[config.mk]
export PLATFORM = asap7
export DESIGN_NAME = reg_write_arbiter
export DESIGN_NICKNAME = d
export VERILOG_FILES = /design/src/rtl/reg_ctrl_pkg.sv /design/src/rtl/rr_arbiter2.sv /design/src/rtl/reg_write_arbiter.sv
export SDC_FILE = /design/constraint.sdc
export NUM_CORES = 1
export LEC_CHECK = 0
export ABC_AREA = 1
export ABC_CLOCK_PERIOD_IN_PS = 320
export BUFFER_PORTS_ARGS = -buffer_cell BUFx2_ASAP7_75t_R
export CORE_AREA = 1 1 5.9 8.4
export CORNER = TC
export DETAILED_ROUTE_END_ITERATION = 8
export DIE_AREA = 0 0 6.9 9.4
export PLACE_DENSITY = 0.79
export SLEW_MARGIN = 20
export SYNTH_ARGS = -nofsm -noshare
export SYNTH_HDL_FRONTEND = slang
export SYNTH_SLANG_ARGS = --single-unit
[constraint.sdc]
# times in ps, capacitances in fF
create_clock -name CLK -period 320 [get_ports CLK]
set_input_delay 64 -clock CLK [delete_from_list [all_inputs] [get_ports CLK]]
set_output_delay 64 -clock CLK [all_outputs]
set_load 0.5 [all_outputs]
[src/rtl/reg_ctrl_pkg.sv]
// Shared types and constants for the register-file write arbiter.
// Holds the FSM state encoding, requester IDs and default geometry.
package reg_ctrl_pkg;

    typedef enum logic {
        IDLE  = 1'b0,
        CLEAR = 1'b1
    } state_t;

    localparam int REQ_A = 0;
    localparam int REQ_B = 1;

    localparam int DEF_DATA_W = 8;
    localparam int DEF_ADDR_W = 3;
    localparam int DEF_NREGS  = 8;

endpackage

[src/rtl/rr_arbiter2.sv]
// Two-way round-robin arbiter: combinational one-hot grant, registered priority.
// Priority flips on every advance (accepted grant), contested or not.
module rr_arbiter2
    import reg_ctrl_pkg::*;
(
    input  logic       CLK,
    input  logic       RESET,
    input  logic [1:0] req,
    input  logic       advance,
    output logic [1:0] gnt
);

    logic r_pri;

    always_comb begin
        gnt = 2'b00;
        if (req[REQ_A] && (!req[REQ_B] || (r_pri == 1'(REQ_A)))) begin
            gnt[REQ_A] = 1'b1;
        end else if (req[REQ_B]) begin
            gnt[REQ_B] = 1'b1;
        end
    end

    always_ff @(posedge CLK or negedge RESET) begin
        if (!RESET) begin
            r_pri <= 1'(REQ_A);
        end else if (advance) begin
            r_pri <= ~r_pri;
        end
    end

endmodule

[src/rtl/reg_write_arbiter.sv]
// Shares the register-file write port between requesters A/B and runs a full-file clear sweep.
// Writes appear one cycle after the handshake; READY is combinational and held low while clearing.
module reg_write_arbiter
    import reg_ctrl_pkg::*;
#(
    parameter int DATA_W = DEF_DATA_W,
    parameter int ADDR_W = DEF_ADDR_W,
    parameter int NREGS  = DEF_NREGS
) (
    input  logic              CLK,
    input  logic              RESET,
    input  logic              A_VALID,
    input  logic [ADDR_W-1:0] A_ADDR,
    input  logic [DATA_W-1:0] A_DATA,
    output logic              A_READY,
    input  logic              B_VALID,
    input  logic [ADDR_W-1:0] B_ADDR,
    input  logic [DATA_W-1:0] B_DATA,
    output logic              B_READY,
    input  logic              CLEAR_REQ,
    output logic              BUSY,
    output logic [DATA_W-1:0] WRITEDATA,
    output logic [ADDR_W-1:0] WRITEREG,
    output logic              WRITEENABLE
);

    // One extra count bit keeps the terminal compare from wrapping.
    localparam logic [ADDR_W:0] LAST_REG = (ADDR_W+1)'(NREGS - 1);

    state_t            r_state;
    state_t            w_state_nxt;
    logic [ADDR_W:0]   r_count;
    logic [ADDR_W:0]   w_count_nxt;
    logic              r_we;
    logic              w_we_nxt;
    logic [ADDR_W-1:0] r_wreg;
    logic [ADDR_W-1:0] w_wreg_nxt;
    logic [DATA_W-1:0] r_wdata;
    logic [DATA_W-1:0] w_wdata_nxt;
    logic              r_busy;
    logic              w_busy_nxt;

    logic              w_arb_open;
    logic [1:0]        w_req;
    logic [1:0]        w_gnt;
    logic              w_advance;

    assign w_arb_open = (r_state == IDLE) && !CLEAR_REQ;
    assign w_req      = {B_VALID & w_arb_open, A_VALID & w_arb_open};
    assign w_advance  = |w_gnt;

    rr_arbiter2 u_arb (
        .CLK     (CLK),
        .RESET   (RESET),
        .req     (w_req),
        .advance (w_advance),
        .gnt     (w_gnt)
    );

    assign A_READY     = w_gnt[REQ_A];
    assign B_READY     = w_gnt[REQ_B];
    assign WRITEENABLE = r_we;
    assign WRITEREG    = r_wreg;
    assign WRITEDATA   = r_wdata;
    assign BUSY        = r_busy;

    always_ff @(posedge CLK or negedge RESET) begin
        if (!RESET) begin
            r_state <= IDLE;
            r_count <= '0;
        end else begin
            r_state <= w_state_nxt;
            r_count <= w_count_nxt;
        end
    end

    always_comb begin
        w_state_nxt = r_state;
        w_count_nxt = r_count;
        w_we_nxt    = 1'b0;
        w_wreg_nxt  = r_wreg;
        w_wdata_nxt = r_wdata;
        w_busy_nxt  = 1'b0;
        case (r_state)
            IDLE: begin
                if (CLEAR_REQ) begin
                    w_state_nxt = CLEAR;
                    w_count_nxt = '0;
                end else if (w_gnt[REQ_A]) begin
                    w_we_nxt    = 1'b1;
                    w_wreg_nxt  = A_ADDR;
                    w_wdata_nxt = A_DATA;
                end else if (w_gnt[REQ_B]) begin
                    w_we_nxt    = 1'b1;
                    w_wreg_nxt  = B_ADDR;
                    w_wdata_nxt = B_DATA;
                end
            end
            CLEAR: begin
                w_we_nxt    = 1'b1;
                w_wreg_nxt  = r_count[ADDR_W-1:0];
                w_wdata_nxt = '0;
                w_busy_nxt  = 1'b1;
                w_count_nxt = r_count + (ADDR_W+1)'(1);
                if (r_count == LAST_REG) begin
                    w_state_nxt = IDLE;
                end
            end
            default: begin
                w_state_nxt = IDLE;
            end
        endcase
    end

    always_ff @(posedge CLK or negedge RESET) begin
        if (!RESET) begin
            r_we    <= 1'b0;
            r_wreg  <= '0;
            r_wdata <= '0;
            r_busy  <= 1'b0;
        end else begin
            r_we    <= w_we_nxt;
            r_wreg  <= w_wreg_nxt;
            r_wdata <= w_wdata_nxt;
            r_busy  <= w_busy_nxt;
        end
    end

endmodule

==> results of run 1 <==
-- final timing paths --
kind / end / slack [ps] / depth (start not counted)
max in group asynchronous: WRITEDATA[0] / 273 / 1
setup / recovery: A_READY / 11 / 3
hold reg to reg: r_count[3] / 57 / 1
setup reg to reg: WRITEDATA[2] / 42 / 5
hold / removal: WRITEDATA[5] / 23 / 1
min in group CLK: WRITEREG[2] / 51 / 5
-- per-layer routing --
layer  up-vias  GRT usage [%]
M6           0              0
M7           -              0
M4          21           2.70
M3          70           15.5
M5           0           2.77
M1         533              -
M2         702           11.7
-- where the power goes --
part	internal [mW]	switching (mW)
registers	0.114	0.0173
clock network	0.0128	0.0208
logic	0.0884	0.115
-- layout make-up --
type                       instances  area (um^2)
inverter                          29         1.30
sequential                        19         7.20
fill                             200         12.4
tap                               54         1.57
timing repair buffer              46         3.43
multi-input combinational         84         8.38
tie                               19        0.831
clock buffer                       4        0.292
-- logic make-up after synthesis --
| logic type | share of synthesized area [%] |
|---|---|
| and+or+nand+nor | 28.2 |
| AOI/OAI and AO/OA | 19.0 |
| other | 0.251 |
| xor gates and xnor gates | 0.920 |
| buffers and inverters | 10.4 |
| DFF | 41.3 |
-- flip-flops by register name, indices dropped and copies added, names as in the netlist --
signal       flops
u_arb.r_pri      1
r_count          4
r_state          1
WRITEREG         3
WRITEDATA        8
BUSY             1
WRITEENABLE      1
-- critical path, cell delays in order, from the launching register on --
cell and delay (ps):
DFFASRHQNx1 70, NAND2x1 53, NOR2x1 44, BUFx2 31
-- stage by stage --
step                      cell area [um^2]  setup WS [ps]  power [mW]
final                                 23.0           11.3       0.369
after global routing                  23.0           1.99       0.384
after CTS                             23.0           10.2       0.372
after detailed placement              22.7           30.4       0.339
after global placement                22.7           37.0       0.335
after floorplan                       18.2           78.4       0.295
-- layout by cell type, fill, tap and decap left out --
master       synthesis  final
AND2x2              10     10
AND3x1               1      1
AO21x1              10     10
AO32x1               1      1
AOI21x1              6      6
BUFx2                3     45
BUFx3                0      5
DFFASRHQNx1         19     19
INVx1               27     27
INVx2                2      2
NAND2x1             23     23
NAND2x2              1      1
NAND3x1              3      3
NOR2x1               4      4
NOR2x2               1      1
OA21x2               1      1
OAI21x1             13     13
OR3x1                8      8
OR5x1                1      1
TIEHIx1              1     19
XOR2x2               1      1
-- synthesized netlist by cell type --
cell type / n
BUFx6f: 2
NAND2x1: 23
NOR2x2: 1
AO32x1: 1
NAND3x1: 3
INVx1: 27
AOI21x1: 6
AND3x1: 1
INVx2: 2
AO21x1: 10
OA21x2: 1
TIEHIx1: 1
NOR2x1: 4
DFFASRHQNx1: 19
XOR2x2: 1
BUFx2: 3
OR5x1: 1
AND2x2: 10
OR3x1: 8
NAND2x2: 1
OAI21x1: 13
==> flow_metrics.tcl, run 1 <==
set metrics [dict create \
    status "finished, final reports clean" \
    drv_slew 0 \
    max_freq_mhz 3240 \
    ys_ff_latch 19 \
    startpoint_type "flip-flop" \
    drt-total-wl_um 343 \
    max_slew_margin_pct 64.5 \
    postRouteAntennaNets 0 \
    dieArea_um2 64.9 \
    clk_pin_slew_ps 33 \
    top_layer_used "M5" \
    avgRoutedWirePerCell_um 1.35 \
    p_per_area_nw_per_um2 16000 \
    rows 27 \
    wl_m3_um 183 \
    place_congestion 0.498 \
    cp_data_required_time_ps 256 \
    synth_top_cell_area_share_pct 41.3 \
    maxCapViolCount 0 \
    nNetsFinal 229 \
    finalHoldViolations 0 \
    synth_warnings 1 \
    grt_pass1_vias 1363 \
    synth_area_leaders "DFFASRHQNx1, NAND2x1, OAI21x1, INVx1, AND2x2" \
    remaining_drc_errors 0 \
    utilization_pct 64.9 \
    drt_iter0_drc 22 \
    initial_core_util_pct 49.2 \
    clk_latency_ps 45 \
    min_period_ps 309 \
    synth_area_per_cell_um2 0.126 \
    yosysTopAreaCell "DFFASRHQNx1" \
    cts_tree "done" \
    die_h_um 9.40 \
    fin_cells 255 \
    drive_gt1_share_pct 32.8 \
    io_pins 42 \
    clock_path_buffers 2 \
    grt_max_degree 21 \
    hpwl_um 290 \
    fin_setup_tns_ps 0 \
    grt_usage_pct 6.77 \
    core_um2 35.4 \
    vias 1326 \
    reg2reg_from "r_state" \
    cts_root_buf "BUFx2" \
    routedLengthm2_um 107 \
    rsz0062_at_grt "no" \
    startpoint "r_state" \
    postCtsSetupBuffers 0 \
    finalCritPeriodShare_pct 96.5 \
    fp.dieW_um 6.90 \
    cts.repair.resized 0 \
    p_leak_nw 16.6 \
    syn_area_um2 17.4 \
    critPathArrivalTime_ps 245 \
    globalRouteOverflowTotal 0 \
    ctsHoldBuffers 0 \
    end_kind "primary output" \
    tightest_slew_ps 114 \
    critPathMaxFanout 9 \
    viasPerCell 5.20 \
    areaGrowthSynthToFinish_pct 31.9 \
    cts_made_buffers 3 \
    dp_cells 251 \
    setup-violations-final 0 \
    clock_skew_ps 4.26 \
    netlist_instances 138 \
    whs_ps 23.2 \
    path_class "reg2out" \
    first_pass_iters 2 \
    yosysSeqAreaShare_pct 41.3 \
    h-tree-depth 1 \
    cts.sinks 19 \
    dr_wl_m4_um 34 \
    port_buffers 41 \
    num_antenna_cells 0 \
    hold_class "in2async" \
    irDropWorstVdd_uv 4280 \
    ys_types 21 \
    grt_pass1_wl_um 568 \
]
(Power assumes the default switching activity.)
==> inputs of run 2 (changes only) <==
- ABC_CLOCK_PERIOD_IN_PS: 320 -> 260
- BUFFER_PORTS_ARGS: -buffer_cell BUFx2_ASAP7_75t_R -> not set
- CORE_AREA: 1 1 5.9 8.4 -> 1 1 5.7 8.2
- DIE_AREA: 0 0 6.9 9.4 -> 0 0 6.7 9.2
- DONT_BUFFER_PORTS: not set -> 1
- PLACE_DENSITY: 0.79 -> 0.74
- clock period: 320 -> 260 ps (I/O delays scaled with it)
==> run 2 against run 1 <==
  * Combinational power increased by 14%
  * Flip-flop and latch count unchanged
  * Sequential share of layout area increased by 2.9 points
  * Critical endpoint unchanged
  * Via count decreased by 8.6%
  * Clock skew decreased by 0.16 ps
  * Worst setup slack got worse by 8.1 ps
  * Core utilization decreased by 0.27 points
  * Final cell count decreased by 13%
  * Sequential power increased by 22%
==> flow_metrics.tcl, run 2 (same netlist as run 1, synthesis figures left out) <==
set metrics [dict create \
    die_h_um 9.20 \
    layout_commonest_cell "INVx1" \
    areaGrowthSynthToFinish_pct 20.9 \
    io_pins 42 \
    cp_slowest_stage_delay_ps 69 \
    grt_busiest_layer "M3" \
    p_leak_nw 15.3 \
    clock_skew_ps 4.10 \
    drt_iter0_drc 36 \
    fin_area_um2 21.1 \
    drt-total-wl_um 329 \
    grt_max_degree 20 \
    largest_reg_flops 8 \
    critPathArrivalTime_ps 205 \
    globalRouteOverflowTotal 0 \
    rr_worst_depth 8 \
    max_slew_margin_pct 74.8 \
    fill_cells 181 \
    irDropWorstVdd_uv 7810 \
    power_mw 0.449 \
    rows 26 \
    status "finished, final reports clean" \
    critPathMaxFanout 5 \
    cts_tree "done" \
    fp.dieW_um 6.70 \
    grt_pass1_vias 1220 \
    port_buffers 0 \
    placed_cell_area_um2 20.0 \
    hold_class "in2async" \
    setup-violations-final 0 \
    cts_made_buffers 3 \
    grt_usage_pct 6.89 \
    routedLengthm2_um 96 \
    maxCapViolCount 0 \
    place_congestion 0.498 \
    first_pass_iters 2 \
    drv_slew 0 \
    vias 1212 \
    finalHoldViolations 0 \
    finalCritPeriodShare_pct 98.8 \
    crit_path_top_delay_cell "DFFASRHQNx1" \
    clk_latency_ps 46 \
    remaining_drc_errors 0 \
    num_antenna_cells 0 \
    avgRoutedWirePerCell_um 1.48 \
    end_kind "primary output" \
    grt_pass1_wl_um 537 \
    hpwl_um 272 \
    p_per_area_nw_per_um2 21300 \
    utilization_pct 64.7 \
    min_period_ps 257 \
    nNetsFinal 198 \
    dpl_worst_slack_ps 35.3 \
    initial_core_util_pct 53.5 \
    grtUsagem2_pct 13.1 \
    use_m4_pct 2.76 \
    postRouteAntennaNets 0 \
    mostFrequentLayoutCells "INVx1, NAND2x1, DFFASRHQNx1, TIEHIx1" \
    cts.sinks 19 \
    dr_wl_m4_um 41 \
    tightest_slew_ps 80.6 \
    dieArea_um2 61.6 \
    wl_m3_um 160 \
    clock_path_buffers 2 \
    max_freq_mhz 3890 \
    dp_cells 212 \
    startpoint_type "flip-flop" \
    rsz0062_at_grt "yes" \
    cts_root_buf "BUFx2" \
    drive_gt1_share_pct 21.8 \
    setup_ws_ps 3.22 \
    h-tree-depth 1 \
    multi_input_area_um2 8.44 \
    seqCellArea_um2 7.20 \
    fin_cells 222 \
    path_class "reg2out" \
    cp_data_required_time_ps 208 \
    cp_cell_sequence "NAND2x1 > BUFx6f > NOR2x2 > BUFx3" \
    viasPerCell 5.46 \
    clk_pin_slew_ps 35 \
    core_um2 32.6 \
    use_m3_pct 13.6 \
]
## run 2: cell types whose count changed in the layout (fill, tap and decap cells not counted), sizes merged
cell  change
BUF      -31
## run 2: metal layers
metal  vias to the layer above  part of all wire, %
M7                           -                    0
M6                           0                    0
M5                           0                  9.1
M4                          24                   12
M3                          84                   49
M2                         633                   29
M1                         471                    -
## run 2: path summary, 6_finish.rpt
path	startpoint	to	slack (ps)
max in group asynchronous	RESET	WRITEREG[1]	228
max	r_state	A_READY	3
min reg2reg	r_count[3]	r_count[3]	55
min in group CLK	A_ADDR[1]	WRITEREG[1]	21
max reg2reg	r_state	WRITEDATA[5]	8
min	RESET	WRITEDATA[6]	9
## run 2: cell type report
cell class | instances | area share, %
inverters | 29 | 6.22
well taps | 52 | 7.19
clock buffers | 4 | 2.01
flip-flops and latches | 19 | 34.2
repair buffers | 15 | 6.43
multi-input cells | 84 | 40.0
tie cells | 19 | 3.94
## run 2: stage by stage
step	setup TNS, ps	hold WS (ps)
final	0	8.90
after detailed placement	0	31.2
after global placement	0	31.2
after floorplan	0	30.8
after global routing	-9.08	7.61
after CTS	-8.05	8.50
## run 2: power by group
part,total (mW),internal (mW),switching (mW)
combinational,0.232,0.0964,0.135
sequential,0.161,0.141,0.0206
clock,0.0558,0.0280,0.0278
total,0.449,0.265,0.184
## run 2: worst max-delay path, delay by kind of cell, from the launching register on
family                 cells  cell delay, ps
flip-flops                 1              69
buffers and inverters      2              45
AND/OR/NAND/NOR            2              43
## run 2: repair_timing
item | in CTS | in global routing
hold buffers | 1 | 0
gates resized for setup | 2 | 1
pin swaps | 2 | 1
setup buffers | 2 | 3
hold endpoints to repair | 19 | 0
endpoints found under the setup margin | 2 | 2
==> inputs of run 3 (changes only) <==
- CELL_PAD_IN_SITES_DETAIL_PLACEMENT: not set -> 1
- CELL_PAD_IN_SITES_GLOBAL_PLACEMENT: not set -> 1
- CORE_AREA: 1 1 5.7 8.2 -> 1 1 6.3 9.1
- CTS_BUF_LIST: not set -> BUFx2_ASAP7_75t_R BUFx4_ASAP7_75t_R BUFx8_ASAP7_75t_R
- DIE_AREA: 0 0 6.7 9.2 -> 0 0 7.3 10.1
- PLACE_DENSITY: 0.74 -> not set
- PLACE_DENSITY_LB_ADDON: not set -> 0.1
==> run 3 against run 2 <==
  * Routed wire length rose by 8.8%
  * Critical path depth did not move
  * First-iteration DRC count fell by 75%
  * Sequential share of layout area fell by 0.16 points
==> flow_metrics.tcl, run 3 (same netlist as run 1, synthesis figures left out) <==
set metrics [dict create \
    drv_slew 0 \
    seq_power_share_pct 37.1 \
    p_int_mw 0.250 \
    crit_path_top_delay_cell "DFFASRHQNx1" \
    cts_root_buf "BUFx2" \
    drive_gt1_share_pct 21.8 \
    cts.sinks 19 \
    grt_pass1_wl_um 568 \
    grt_usage_pct 6.30 \
    cp_slowest_stage_delay_ps 69 \
    grt_max_degree 20 \
    status "finished, final reports clean" \
    cp_data_required_time_ps 208 \
    layout_commonest_cell "INVx1" \
    avgRoutedWirePerCell_um 1.57 \
    placed_cell_area_um2 20.1 \
    critPathArrivalTime_ps 198 \
    io_pins 42 \
    wl_m3_um 182 \
    first_pass_iters 2 \
    utilization_pct 51.7 \
    finalHoldViolations 0 \
    cts_made_buffers 3 \
    fin_area_um2 21.2 \
    cp_top_family "flip-flops" \
    switchingPower_mw 0.185 \
    fin_setup_tns_ps 0 \
    core_um2 41.0 \
    nNetsFinal 198 \
    maxCapViolCount 0 \
    max_slew_margin_pct 74.3 \
    grt_pass1_vias 1245 \
    p_leak_nw 15.3 \
    die_h_um 10.1 \
    rsz0062_at_grt "no" \
    finalCritPeriodShare_pct 96.2 \
    p_sw_share_pct 42.6 \
    min_period_ps 250 \
    initial_core_util_pct 42.5 \
    hold_class "in2async" \
    critPathMaxFanout 3 \
    p_clk_share_pct 9.5 \
    startpoint_type "flip-flop" \
    postRouteAntennaNets 0 \
    hpwl_um 296 \
    dr_wl_m4_um 41 \
    clock_path_buffers 2 \
    tightest_slew_ps 82.2 \
    h-tree-depth 1 \
    num_antenna_cells 0 \
    place_congestion 0.504 \
    power_mw 0.435 \
    fp.dieW_um 7.30 \
    clock_skew_ps 4.04 \
    areaGrowthSynthToFinish_pct 21.5 \
    port_buffers 0 \
    routedLengthm2_um 102 \
    end_kind "primary output" \
    irDropWorstVdd_uv 5990 \
    p_per_area_nw_per_um2 20500 \
    dieArea_um2 73.7 \
    setup-violations-final 0 \
    max_freq_mhz 4000 \
    clk_pin_slew_ps 35 \
    viasPerCell 5.23 \
    drt-total-wl_um 358 \
    largest_reg_flops 8 \
    cts_tree "done" \
    path_class "reg2out" \
    cp_cell_sequence "NAND2x1 > BUFx6f > NOR2x2 > BUFx3" \
    mostFrequentLayoutCells "INVx1, NAND2x1, DFFASRHQNx1, TIEHIx1, OAI21x1" \
    vias 1192 \
    comb_power_share_pct 53.5 \
    rows 29 \
    drt_iter0_drc 9 \
    remaining_drc_errors 0 \
    critical_path_buf_inv_count 2 \
    globalRouteOverflowTotal 0 \
    clk_latency_ps 47 \
]
run 3: cell count changes in the layout (fill, tap and decap cells not counted):
cell | before | now
INVx3 | 0 | 1
BUFx10 | 1 | 0
BUFx3 | 13 | 12
BUFx6f | 1 | 2
run 3: layer usage:
layer | GRT usage, % | vias up | part of all wire, %
M1 | - | 471 | -
M2 | 11.4 | 626 | 28
M3 | 13.2 | 68 | 51
M4 | 2.46 | 27 | 11
M5 | 3.66 | 0 | 8.9
M6 | 0 | 0 | 0
M7 | 0 | - | 0
run 3: worst paths after layout:
check	startpoint	endpoint	slack, ps	cells after the start
min in group CLK	A_ADDR[2]	WRITEREG[2]	19	4
hold / removal	RESET	WRITEDATA[0]	8	1
setup / recovery	r_state	A_READY	10	4
setup reg to reg	u_arb.r_pri	WRITEDATA[4]	17	7
max in group asynchronous	RESET	WRITEREG[0]	228	1
hold reg to reg	r_count[3]	r_count[3]	55	1
run 3: area by class of cell:
class	count	area (um^2)
tap	58	1.69
timing repair buffer	15	1.41
clock inverter	1	0.0583
sequential	19	7.20
fill	312	19.8
tie	19	0.831
multi-input combinational	84	8.44
inverter	29	1.33
clock buffer	3	0.219
run 3: worst register-to-register path, delay by kind of cell (launching register included):
family          cells  stage delay, ps
flops               1              70
buf+inv             2              59
simple gates        2              38
compound gates      3              57
run 3: per-stage QoR:
stage          std cells  worst slack (ps)  hold WS, ps
2_1_floorplan        156              18.4         30.8
3_3_place_gp         216              29.4         31.2
3_5_place_dp         216              26.3         31.2
4_1_cts              224              1.93         7.76
5_1_grt              228             0.858         6.70
6_report             228              9.86         8.25
run 3: power by group through the flow:
stage	Sequential [mW]	Combinational (mW)	Clock, mW
6_report	0.161	0.232	0.0411
5_1_grt	0.164	0.248	0.0456
4_1_cts	0.161	0.233	0.0423
3_5_place_dp	0.165	0.223	0
3_3_place_gp	0.164	0.220	0
2_1_floorplan	0.164	0.199	0
run 3: timing repair:
item / CTS / global route
pin swaps: 2 / 1
gates resized for setup: 4 / 0
endpoints found under the setup margin: 2 / 2
endpoints found under the hold margin: 19 / 0
hold buffers: 1 / 0
setup buffers: 3 / 4
